### config.mk
export PLATFORM = ihp-sg13g2
export DESIGN_NAME = light_column_ctrl
export DESIGN_NICKNAME = d
export VERILOG_FILES = /design/src/rtl/light_pkg.sv /design/src/rtl/light_column_ctrl_btn_sync_edge.sv /design/src/rtl/light_column_ctrl.sv
export SDC_FILE = /design/constraint.sdc
export NUM_CORES = 1
export LEC_CHECK = 0
export BUFFER_PORTS_ARGS = -buffer_cell sg13g2_buf_2
export CELL_PAD_IN_SITES_DETAIL_PLACEMENT = 2
export CELL_PAD_IN_SITES_GLOBAL_PLACEMENT = 2
export CORE_MARGIN = 22
export CORE_UTILIZATION = 32
export DETAILED_ROUTE_END_ITERATION = 16
export GPL_ROUTABILITY_DRIVEN = 0
export GPL_TIMING_DRIVEN = 0
export PLACE_DENSITY = 0.69
export SLEW_MARGIN = 5
export SYNTH_ARGS = -nofsm -noshare
export SYNTH_HDL_FRONTEND = slang
export SYNTH_SLANG_ARGS = --single-unit
### constraint.sdc
create_clock -name Clock -period 1.1 [get_ports Clock]
set_input_delay 0.165 -clock Clock [delete_from_list [all_inputs] [get_ports Clock]]
set_output_delay 0.165 -clock Clock [all_outputs]
set_load 0.01 [all_outputs]
### src/rtl/light_pkg.sv
// Shared types and constants for the light-push column controller.
// Holds the round/match state encoding, the winner codes driven on the
// winner output, and a helper that sizes the post-round display counter.
package light_pkg;

  // Round/match sequencing states.
  //   INIT : column reset strobe is high for one cycle
  //   PLAY : presses are accepted and turned into moves or a round win
  //   HOLD : winner is displayed for a fixed number of cycles
  //   OVER : match finished, everything frozen until Reset
  typedef enum logic [1:0] {
    INIT = 2'd0,
    PLAY = 2'd1,
    HOLD = 2'd2,
    OVER = 2'd3
  } state_t;

  // Encoding of the winner output.
  localparam logic [1:0] WIN_NONE   = 2'd0;
  localparam logic [1:0] WIN_UP     = 2'd1;
  localparam logic [1:0] WIN_BOTTOM = 2'd2;

  // Width of a counter that must be able to hold 0..hold_cycles.
  function automatic int hold_cnt_width(input int hold_cycles);
    return $clog2(hold_cycles + 1);
  endfunction

endpackage

### src/rtl/light_column_ctrl_btn_sync_edge.sv
// Button conditioner: synchronises one raw asynchronous button into the
// Clock domain and turns each rising edge into a single-cycle press.
// Latency: a raw level first sampled at edge n shows up as press during
// the cycle after edge n+SYNC_STAGES-1. No backpressure.
//
// Ports:
//   Clock  : system clock
//   Reset  : synchronous, active-high; clears the chain and edge history
//   raw    : asynchronous button level, active-high
//   press  : one-cycle strobe on each synchronised rising edge
module btn_sync_edge
  import light_pkg::*;
#(
  parameter int SYNC_STAGES = 2
) (
  input  logic Clock,
  input  logic Reset,
  input  logic raw,
  output logic press
);

  // sync[0] is the metastability-catching flop; sync[SYNC_STAGES-1] is the
  // first stage that is safe to use in logic.
  logic [SYNC_STAGES-1:0] sync;
  logic                   sync_prev;

  always_ff @(posedge Clock) begin
    if (Reset) begin
      sync      <= '0;
      sync_prev <= 1'b0;
    end else begin
      sync      <= {sync[SYNC_STAGES-2:0], raw};
      sync_prev <= sync[SYNC_STAGES-1];
    end
  end

  // The history flop keeps updating regardless of what the consumer does
  // with press, so a held button never produces a second press.
  assign press = sync[SYNC_STAGES-1] & ~sync_prev;

endmodule

### src/rtl/light_column_ctrl.sv
// Round/match controller for the centre-light column of the light-push game.
// Latency: button edge sampled at edge n -> move pulse registered at edge
// n+SYNC_STAGES (high for one cycle). No backpressure; presses outside PLAY
// are dropped.
//
// Ports:
//   Clock, Reset  : system clock, synchronous active-high reset
//   btn_up        : raw up-player button
//   btn_bottom    : raw bottom-player button
//   lights_in     : lightOn vector from the cells, bit 0 = bottom end
//   up_pulse      : one-cycle move-up strobe to the cells
//   bottom_pulse  : one-cycle move-down strobe to the cells
//   cell_reset    : re-centres the column (high in reset and in INIT)
//   up_score      : rounds won by the up player
//   bottom_score  : rounds won by the bottom player
//   winner        : WIN_NONE / WIN_UP / WIN_BOTTOM, valid in HOLD and OVER
//   match_over    : high once a player reaches WIN_SCORE
module light_column_ctrl
  import light_pkg::*;
#(
  parameter int NUM_LIGHTS  = 9,
  parameter int SCORE_W     = 3,
  parameter int WIN_SCORE   = 3,
  parameter int HOLD_CYCLES = 4,
  parameter int SYNC_STAGES = 2
) (
  input  logic                  Clock,
  input  logic                  Reset,
  input  logic                  btn_up,
  input  logic                  btn_bottom,
  input  logic [NUM_LIGHTS-1:0] lights_in,
  output logic                  up_pulse,
  output logic                  bottom_pulse,
  output logic                  cell_reset,
  output logic [SCORE_W-1:0]    up_score,
  output logic [SCORE_W-1:0]    bottom_score,
  output logic [1:0]            winner,
  output logic                  match_over
);

  localparam int                 HOLD_W      = hold_cnt_width(HOLD_CYCLES);
  localparam logic [HOLD_W-1:0]  HOLD_LAST   = HOLD_W'(HOLD_CYCLES - 1);
  localparam logic [SCORE_W-1:0] SCORE_MAX   = '1;
  localparam logic [SCORE_W-1:0] WIN_SCORE_V = SCORE_W'(WIN_SCORE);

  state_t             state;
  logic [HOLD_W-1:0]  hold_cnt;

  logic               press_up;
  logic               press_bottom;
  logic               accept_up;
  logic               accept_bottom;
  logic               top_lit;
  logic               bottom_lit;
  logic [SCORE_W-1:0] winner_score;
  logic               unused_lights;

  // ---------------------------------------------------------------------
  // Button conditioning, one instance per player
  // ---------------------------------------------------------------------
  btn_sync_edge #(
    .SYNC_STAGES(SYNC_STAGES)
  ) u_sync_up (
    .Clock(Clock),
    .Reset(Reset),
    .raw  (btn_up),
    .press(press_up)
  );

  btn_sync_edge #(
    .SYNC_STAGES(SYNC_STAGES)
  ) u_sync_bottom (
    .Clock(Clock),
    .Reset(Reset),
    .raw  (btn_bottom),
    .press(press_bottom)
  );

  // ---------------------------------------------------------------------
  // Arbitration and end-of-column detection
  // ---------------------------------------------------------------------
  // Presses landing in the same cycle cancel each other: neither player
  // gets an advantage from a tie.
  assign accept_up     = press_up & ~press_bottom;
  assign accept_bottom = press_bottom & ~press_up;

  // Only the two end cells decide a round. The column is trusted to be
  // one-hot; a malformed vector is passed through without correction.
  assign top_lit    = lights_in[NUM_LIGHTS-1];
  assign bottom_lit = lights_in[0];

  // The interior cells are never inspected by the controller.
  assign unused_lights = ^lights_in;

  // Score of whoever won the round that is currently being displayed.
  assign winner_score = (winner == WIN_UP) ? up_score : bottom_score;

  function automatic logic [SCORE_W-1:0] sat_inc(input logic [SCORE_W-1:0] s);
    return (s == SCORE_MAX) ? s : s + SCORE_W'(1);
  endfunction

  // ---------------------------------------------------------------------
  // Round / match sequencer. Every output is a flop written here so the
  // cells see glitch-free strobes.
  // ---------------------------------------------------------------------
  always_ff @(posedge Clock) begin
    if (Reset) begin
      state        <= INIT;
      hold_cnt     <= '0;
      up_pulse     <= 1'b0;
      bottom_pulse <= 1'b0;
      cell_reset   <= 1'b1;
      up_score     <= '0;
      bottom_score <= '0;
      winner       <= WIN_NONE;
      match_over   <= 1'b0;
    end else begin
      // Move strobes are single-cycle by construction.
      up_pulse     <= 1'b0;
      bottom_pulse <= 1'b0;

      case (state)
        // cell_reset entered this state already high (from Reset or from
        // the end of HOLD), so leaving after one cycle gives a one-cycle
        // column reset.
        INIT: begin
          cell_reset <= 1'b0;
          state      <= PLAY;
        end

        // A push off the end wins the round instead of moving the light,
        // so no pulse is issued in that case.
        PLAY: begin
          if (accept_up) begin
            if (top_lit) begin
              up_score <= sat_inc(up_score);
              winner   <= WIN_UP;
              hold_cnt <= '0;
              state    <= HOLD;
            end else begin
              up_pulse <= 1'b1;
            end
          end else if (accept_bottom) begin
            if (bottom_lit) begin
              bottom_score <= sat_inc(bottom_score);
              winner       <= WIN_BOTTOM;
              hold_cnt     <= '0;
              state        <= HOLD;
            end else begin
              bottom_pulse <= 1'b1;
            end
          end
        end

        // The score compared here already includes the round just won.
        HOLD: begin
          if (hold_cnt == HOLD_LAST) begin
            if (winner_score == WIN_SCORE_V) begin
              match_over <= 1'b1;
              state      <= OVER;
            end else begin
              winner     <= WIN_NONE;
              cell_reset <= 1'b1;
              state      <= INIT;
            end
          end else begin
            hold_cnt <= hold_cnt + HOLD_W'(1);
          end
        end

        // Sticky until Reset; all state is frozen.
        OVER: begin
        end

        default: begin
          state <= INIT;
        end
      endcase
    end
  end

endmodule

==> results of run 1 <==
Yosys cell counts:
library cell,number
mux2_1,1
nor2b_2,2
nand2_1,6
nor4_2,2
or3_1,1
a21oi_1,8
and4_1,2
a221oi_1,1
or3_2,1
nand2b_1,5
and3_1,2
a21o_1,2
nand3b_1,5
nor3_2,3
nand3_1,2
dfrbpq_1,23
o21ai_1,11
buf_1,1
nor2_1,6
and2_1,1
inv_1,8
nand2b_2,1
tiehi,1
nor2b_1,10
nor4_1,2
cell families (layout without fill, tap and decap cells):
family / after synthesis / in the layout / share of synthesized area
and+or+nand+nor: 51 / 51 / 0.280
muxes: 1 / 1 / 0.00923
AOI/OAI and AO/OA: 22 / 22 / 0.108
other: 1 / 23 / 0.00369
DFF: 23 / 23 / 0.573
buffers and inverters: 9 / 33 / 0.0259
stage by stage:
stage,cell area (µm²),utilization,worst slack (ns),hold WS (ns),power (W)
after floorplan,2120,-,0.291,0.221,0.00121
after global placement,2280,0.385,0.154,0.248,0.00124
after detailed placement,2290,0.387,0.130,0.251,0.00124
after CTS,2360,0.400,0.111,0.110,0.00160
after global routing,2360,0.400,0.0381,0.102,0.00165
final,2360,0.400,0.0924,0.119,0.00159
power breakdown:
| part | internal [W] | switching (W) |
|---|---|---|
| Sequential | 0.00115 | 0.0000108 |
| Clock | 0.000171 | 0.000190 |
| Combinational | 0.0000282 | 0.0000407 |
| Total | 0.00135 | 0.000242 |
cell type report:
cell class / count / area (µm²) / share of cell area
sequential: 23 / 1130 / 0.477
multi-input combinational: 74 / 780 / 0.330
tie: 23 / 167 / 0.0706
timing repair buffer: 18 / 161 / 0.0683
clock buffer: 5 / 72.6 / 0.0307
inverter: 8 / 43.5 / 0.0184
buffer: 1 / 7.26 / 0.00307
clock inverter: 1 / 5.44 / 0.00230
path summary, 6_finish.rpt:
kind	from	to	slack, ns	cells after the start
min reg2reg	u_sync_bottom.sync[0]	u_sync_bottom.sync[1]	0.26	1
max reg2reg	state[0]	bottom_score[1]	0.09	4
min	btn_bottom	u_sync_bottom.sync[0]	0.12	2
max	state[0]	bottom_score[1]	0.09	4
flip-flops by register name (all words and copies together), names as in the netlist:
name                     cells
bottom_pulse                 1
bottom_score                 3
cell_reset                   1
hold_cnt                     3
match_over                   1
state                        2
u_sync_bottom.sync           2
u_sync_bottom.sync_prev      1
u_sync_up.sync               2
u_sync_up.sync_prev          1
up_pulse                     1
up_score                     3
winner                       2
per-layer routing:
layer   track usage  vias to the layer above  part of all wire
Metal3       0.0572                        7              0.42
Metal2       0.0932                      333              0.57
Metal1            -                      456                 -
Metal4            0                        0            0.0077
Metal5            0                        -                 0
critical path: cells and delay by family (launching register included):
| family | cells | cell delay, ns |
|---|---|---|
| AND/OR/NAND/NOR | 3 | 0.54 |
| flip-flops | 1 | 0.28 |
| AO/OA/AOI/OAI | 1 | 0.07 |
==> summary.md, run 1 <==
| Metric | Value |
|---|---|
| Post-DRT Antenna Nets | 0 |
| Yosys reg bits | 23 |
| Htree depth | 2 |
| Hold_buf cts | 0 |
| Vias in the first global route | 885 |
| Share of layout cells above drive strength 1 | 0.203 |
| Number of diodes | 0 |
| Remaining Overflow, GRT | 0 |
| Synth warn | 1 |
| Startpoint class of the critical path | flip-flop |
| Vias post-DR | 796 |
| Overall routing resource usage | 0.0365 |
| Wl on Metal2 | 2.08 mm |
| Setup crit end kind | flip-flop |
| Critical path class | flip-flop to flip-flop |
| Non-Filler Instances | 153 |
| Max-fanout violation count | 0 |
| First-pass GRT wire length | about 5.7 mm |
| Worst Max-Slew Pin Slew | 0.227 ns |
| Critical path's largest stage delay | 0.28 ns |
| TAP cells | 0 |
| Worst-path clk slew | 0.05 ns |
| CP max-delay cell | dfrbpq_1 |
| I/O pins | 25 |
| CTS Root Cell | buf_4 |
| CTS tree | built |
| Min cycle time layout | 1.01 ns |
| Post-synthesis cell count | approximately 110 |
| Crit path cell chain | nand3b_1 > nor4_2 > nand2b_1 > a21oi_1 |
| Layout fillers | 414 |
| PD cells | 672 mW/mm² |
| Drt via density | approximately 5.2 |
| Setup bufs post-CTS | 0 |
| Die W | 122 µm |
| Final clock skew | 0.00299 ns |
| Clock latency at the later pin of the worst-skew pair | 0.19 ns |
| Initial Util | 0.332 |
| Final setup violating endpoints | 0 |
| Period utilization | 0.916 |
| Status | completed |
| Routed WL per cell | about 24 µm |
| CTS Sinks | 23 |
| Antenna violations before repair | 0 |
| Commonest cells after routing, fill and taps aside | dfrbpq_1 (23), tiehi (23), buf_2 (17), o21ai_1 (11), nor2b_1 (10) |
| Core area | between 0.005 and 0.006 mm² |
| Die footprint | 0.0150 mm² |
| LEAKAGE | 222 nW |
| Drt total wl | 3.63 mm |
| PortBufs | 17 |
| Row count | 20 |
| Worst Hold Class | input port to flip-flop |
| Syn-to-layout area delta | 20.3% |
| Pre-Repair DR Iteration Count | 4 |
| Worst Path Arrival | roughly 1.1 ns |
| Maximum number of pins on one net before global-route repair | 9 |
| Max-cap viol count | 0 |
| Unique cell type count in the Yosys netlist | 25 |
| PostCTS Resize Cnt | 0 |
| HPWL after DPL | 2.83 mm |
| Post-route setup TNS | 0 ns |
| Longest Clk Path Bufs | 2 |
| Die Y | ~120 µm |
| Sequential share of the synthesized area | 0.573 |
| Metal3 wire len | approximately 1.5 mm |
| Final net count | roughly 170 |
| Final Hold Fails | 0 |
| Metal4 WL post-DR | roughly 28 µm |
| Crit-path max FO | 8 |
| Post-Syn Area | 0.00196 mm² |
| 1st-iter DRT viols | 36 |
| Fraction of synthesized cell area taken by the top area cell type | 0.573 |
| Relative slew slack | 0.909 |
| Post-route DRC | 0 |
| Post-synth top area cell | dfrbpq_1 |
| Inst Count DP | 147 |
| Area contributors post-synth | dfrbpq_1 (57%), o21ai_1 (5.1%), nor2b_1 (4.6%) |
| VDD IR-drop max | around 0.0054 V |
| RSZ-0062 raised after global routing | no |
| Syn Area/Cell | roughly 18 µm² |
| F_max | approximately 1 GHz |
| Slew Limit Fails | 0 |
| Required time worst endpoint | 1.17 ns |
| TritonCTS Buffers | 5 |
Power figures use the tool's default switching activity.
==> run 2, diff against run 1 <==
Settings changed: CELL_PAD_IN_SITES_DETAIL_PLACEMENT 2 to 0, CELL_PAD_IN_SITES_GLOBAL_PLACEMENT 2 to 1, PLACE_DENSITY 0.69 to 0.59.
==> summary.md, run 2 (same netlist as run 1, synthesis figures left out) <==
| Metric | Value |
|---|---|
| Maximum number of pins on one net before global-route repair | 9 |
| Worst Hold Class | input port to flip-flop |
| Drt total wl | ~3.3 mm |
| Row count | 20 |
| Critical path class | flip-flop to flip-flop |
| Seq pwr share | 0.737 |
| Max-cap viol count | 0 |
| Drt via density | 5.32 |
| Max-fanout violation count | 0 |
| Final Hold Fails | 0 |
| Crit path cell chain | nand3b_1 > nor3_2 > or3_2 > o21ai_1 |
| Sw Share | 0.143 |
| Worst hold path endpoint | up_pulse |
| Setup bufs post-CTS | 0 |
| CTS tree | built |
| Core area | between 0.005 and 0.006 mm² |
| Clk pwr share | 0.219 |
| Crit-path max FO | 8 |
| CP delay by family, top | simple AND/OR/NAND/NOR gates |
| R2r endpoint | winner[1] |
| Period utilization | 0.898 |
| Htree depth | 2 |
| Initial Util | 0.332 |
| WP depth | 4 |
| Status | completed |
| Footprint of the multi-input gates | a little under 800 µm² |
| Vias post-DR | 814 |
| Min Hold Slack | ~0.11 ns |
| CP max-delay cell | dfrbpq_1 |
| Pre-Repair DR Iteration Count | 3 |
| PortBufs | 17 |
| Commonest cells after routing, fill and taps aside | dfrbpq_1 (23), tiehi (23), buf_2 (17), o21ai_1 (11), nor2b_1 (10) |
| Die Y | 122 µm |
| Worst-path clk slew | 0.04 ns |
| Setup crit end kind | flip-flop |
| Number of diodes | 0 |
| Post-route setup TNS | 0 ns |
| Metal3 wire len | 1.49 mm |
| PostCTS Resize Cnt | 0 |
| Final clock skew | 0.000645 ns |
| Post-route DRC | 0 |
| TAP cells | 0 |
| Vias in the first global route | 856 |
| Hold_buf cts | 0 |
| Share of layout cells above drive strength 1 | 0.203 |
| PD cells | 665 mW/mm² |
| Slew Limit Fails | 0 |
| F_max | 1.01 GHz |
| Required time worst endpoint | between 1 and 1.5 ns |
| First-pass GRT wire length | 5.31 mm |
| Final net count | 167 |
| 1st-iter DRT viols | 32 |
| I/O pins | 25 |
| LEAKAGE | 226 nW |
| CP bufs+invs | 0 |
| Worst Max-Slew Pin Slew | approximately 0.23 ns |
| Worst R2R Start | state[0] |
| Layout fillers | 392 |
| Metal4 WL post-DR | 24 µm |
| Switching Power | 0.000225 W |
| Critical path's largest stage delay | 0.27 ns |
| Die footprint | between 0.01 and 0.015 mm² |
| CTS Root Cell | buf_4 |
| Min cycle time layout | 0.988 ns |
| Die W | 122 µm |
| Longest Clk Path Bufs | 2 |
| Clock latency at the later pin of the worst-skew pair | about 0.19 ns |
| CTS Sinks | 23 |
| Combinational power share | 0.044 |
| Int Pwr | between 0.001 and 0.0015 W |
| Non-Filler Instances | between 150 and 200 |
| Top flop regs | bottom_score: 3 flops, hold_cnt: 3 flops, up_score: 3 flops |
| Crit path from | state[0] |
| Overall routing resource usage | 0.0345 |
| HPWL after DPL | 2.65 mm |
| Min-delay src | lights_in[8] |
| VDD IR-drop max | 0.00562 V |
| Post-DRT Antenna Nets | 0 |
| R2r setup slk | 0.11 ns |
| Final setup violating endpoints | 0 |
| R2R depth | 4 |
| RSZ-0062 raised after global routing | no |
| Startpoint class of the critical path | flip-flop |
| Register area | around 0.0011 mm² |
| Syn-to-layout area delta | 20.3% |
| TritonCTS Buffers | 5 |
| Inst Count DP | 147 |
| Relative slew slack | 0.907 |
| Hold depth | 2 |
| Routed WL per cell | 21.5 µm |
| Antenna violations before repair | 0 |
| Worst Path Arrival | roughly 1.1 ns |
| Wl on Metal2 | 1.78 mm |
| Remaining Overflow, GRT | 0 |
==> run 2: cell counts in the layout (fill, tap and decap cells not counted) <==
Identical to the previous run, type by type.
==> run 2: how the worst max path moves through the flow <==
stage	endpoint
2_1_floorplan	bottom_score[1]
3_3_place_gp	winner[1]
3_5_place_dp	winner[1]
4_1_cts	winner[1]
5_1_grt	winner[1]
6_report	winner[1]
==> run 2: area by class of cell <==
class / count / share of cell area
buffer: 1 / 0.00307
clock buffer: 5 / 0.0307
clock inverter: 1 / 0.00230
inverter: 8 / 0.0184
multi-input combinational: 74 / 0.330
sequential: 23 / 0.477
tie: 23 / 0.0706
timing repair buffer: 18 / 0.0683
==> run 2: layer usage <==
metal,up-vias,part of all wire,global-route usage
Metal1,458,-,-
Metal2,346,0.54,0.0886
Metal3,10,0.45,0.0540
Metal4,0,0.0073,0
Metal5,-,0,0
==> run 2: through the flow <==
step / instance area (µm²) / worst slack [ns] / util / power (W)
6_report: 2360 / 0.112 / 0.400 / 0.00157
5_1_grt: 2360 / 0.0126 / 0.400 / 0.00163
4_1_cts: 2360 / 0.111 / 0.400 / 0.00159
3_5_place_dp: 2290 / 0.125 / 0.387 / 0.00124
3_3_place_gp: 2280 / 0.145 / 0.385 / 0.00124
2_1_floorplan: 2120 / 0.291 / - / 0.00121
==> run 2: worst reg2reg max path, stage delays in order (launching register included) <==
cell      delay, ns
dfrbpq_1       0.27
nand3b_1       0.19
nor3_2         0.15
or3_2          0.18
o21ai_1        0.09
==> run 2: power groups by stage <==
stage	sequential, W	combinational, W	clock, W
after global placement	0.00117	0.0000671	0
after detailed placement	0.00117	0.0000681	0
after CTS	0.00116	0.0000685	0.000365
final	0.00116	0.0000687	0.000345
after floorplan	0.00117	0.0000442	0
after global routing	0.00116	0.0000772	0.000400
==> run 3, diff against run 2 <==
Settings changed: CORE_UTILIZATION 32 to 40, PLACE_DENSITY 0.59 to 0.72.
==> summary.md, run 3 (same netlist as run 1, synthesis figures left out) <==
| Metric | Value |
|---|---|
| Startpoint class of the critical path | flip-flop |
| Die W | between 100 and 150 µm |
| Period utilization | 0.849 |
| PD cells | 664 mW/mm² |
| WP depth | 4 |
| Int Pwr | around 0.0013 W |
| Seq pwr share | 0.737 |
| Longest Clk Path Bufs | 2 |
| Initial Util | 0.415 |
| Worst Max-Slew Pin Slew | 0.213 ns |
| R2R depth | 4 |
| I/O pins | 25 |
| Post-route setup TNS | 0 ns |
| HPWL after DPL | 2.48 mm |
| Setup bufs post-CTS | 0 |
| Post-DRT Antenna Nets | 0 |
| TAP cells | 0 |
| Min Hold Slack | 0.115 ns |
| Vias in the first global route | 864 |
| RSZ-0062 raised after global routing | no |
| Layout fillers | between 300 and 400 |
| Required time worst endpoint | 1.17 ns |
| Register area | ~0.0011 mm² |
| Switching Power | between 0.0002 and 0.00025 W |
| Vias post-DR | between 800 and 900 |
| PortBufs | 17 |
| Relative slew slack | 0.915 |
| CTS tree | built |
| VDD IR-drop max | 0.00481 V |
| 1st-iter DRT viols | 39 |
| Max-fanout violation count | 0 |
| First-pass GRT wire length | 5.18 mm |
| Inst Count DP | around 150 |
| Antenna violations before repair | 0 |
| LEAKAGE | 154 nW |
| Syn-to-layout area delta | 20.3% |
| Htree depth | 2 |
| CTS Sinks | 23 |
| Setup crit end kind | flip-flop |
| Clock latency at the later pin of the worst-skew pair | 0.19 ns |
| Share of layout cells above drive strength 1 | 0.203 |
| Commonest cells after routing, fill and taps aside | dfrbpq_1 (23), tiehi (23), buf_2 (17), o21ai_1 (11), nor2b_1 (10) |
| Final net count | 167 |
| Die Y | 114 µm |
| Remaining Overflow, GRT | 0 |
| Worst R2R Start | state[0] |
| Drt total wl | 3.13 mm |
| CP max-delay cell | dfrbpq_1 |
| Final Hold Fails | 0 |
| CTS Root Cell | buf_4 |
| Pre-Repair DR Iteration Count | 2 |
| R2r setup slk | 0.17 ns |
| R2r endpoint | winner[1] |
| Final setup violating endpoints | 0 |
| Overall routing resource usage | 0.0379 |
| Routed WL per cell | 20.4 µm |
| Top flop regs | bottom_score: 3 flops, hold_cnt: 3 flops, up_score: 3 flops |
| Maximum number of pins on one net before global-route repair | 9 |
| Drt via density | approximately 5.3 |
| PostCTS Resize Cnt | 0 |
| Final clock skew | 0.00192 ns |
| Worst Hold Class | input port to flip-flop |
| Core area | 0.00474 mm² |
| CP delay by family, top | simple AND/OR/NAND/NOR gates |
| Worst-path clk slew | ~0.040 ns |
| Dpl ws | 0.176 ns |
| Post-route DRC | 0 |
| Worst Slack Setup Final | 0.166 ns |
| Status | completed |
| Crit path capture | winner[1] |
| Number of diodes | 0 |
| Sw Share | 0.143 |
| Die footprint | 0.0130 mm² |
| Crit path from | state[0] |
| Power Total | 0.00157 W |
| CP bufs+invs | 0 |
| Combinational power share | 0.043 |
| Min cycle time layout | 0.934 ns |
| Critical path class | flip-flop to flip-flop |
| Slew Limit Fails | 0 |
| Hold_buf cts | 0 |
| TritonCTS Buffers | 5 |
| Non-Filler Instances | 153 |
| Footprint of the multi-input gates | about 800 µm² |
| Row count | 18 |
| Crit path cell chain | nand3b_1 > nor3_2 > or3_2 > o21ai_1 |
| Critical path's largest stage delay | approximately 0.26 ns |
| Clk pwr share | 0.220 |
| Crit-path max FO | 8 |
| Worst Path Arrival | 1.01 ns |
| F_max | 1.07 GHz |
| Max-cap viol count | 0 |
[run 3: metal layers]
| layer | vias up | global-route usage | wire length [µm] |
|---|---|---|---|
| Metal1 | 457 | - | - |
| Metal2 | 346 | 0.102 | 1750 |
| Metal3 | 6 | 0.0559 | 1340 |
| Metal4 | 0 | 0 | 31 |
| Metal5 | - | 0 | 0 |
[run 3: final cells by class]
cell class	instances	area share
flip-flops and latches	23	0.477
inverters	8	0.0184
tie cells	23	0.0706
multi-input cells	74	0.330
plain buffers	1	0.00307
clock buffers	5	0.0307
repair buffers	18	0.0683
clock inverters	1	0.00230
[run 3: power by group through the flow]
stage	combinational (W)	sequential [W]	clock [W]
after CTS	0.0000673	0.00116	0.000361
final	0.0000672	0.00116	0.000346
after global placement	0.0000657	0.00117	0
after detailed placement	0.0000670	0.00117	0
after global routing	0.0000769	0.00116	0.000389
after floorplan	0.0000442	0.00117	0
[run 3: worst min path at each step]
stage / start / endpoint / slack (ns) / cells past startpoint
after floorplan: Reset / state[1] / 0.22 / 1
after detailed placement: u_sync_up.sync[0] / u_sync_up.sync[1] / 0.25 / 1
after global routing: lights_in[0] / bottom_pulse / 0.10 / 2
after global placement: u_sync_up.sync[0] / u_sync_up.sync[1] / 0.25 / 1
after CTS: lights_in[0] / bottom_pulse / 0.11 / 2
final: lights_in[0] / bottom_pulse / 0.11 / 2
[run 3: worst reg2reg max path: stages, from the launching register on]
cell and delay (ns):
dfrbpq_1 0.26, nand3b_1 0.17, nor3_2 0.14, or3_2 0.16
o21ai_1 0.08
[run 3: stage by stage]
stage                     instance area [µm²]  utilization
after floorplan                          2120            -
after global placement                   2280        0.481
final                                    2360        0.499
after CTS                                2360        0.499
after detailed placement                 2290        0.483
after global routing                     2360        0.499
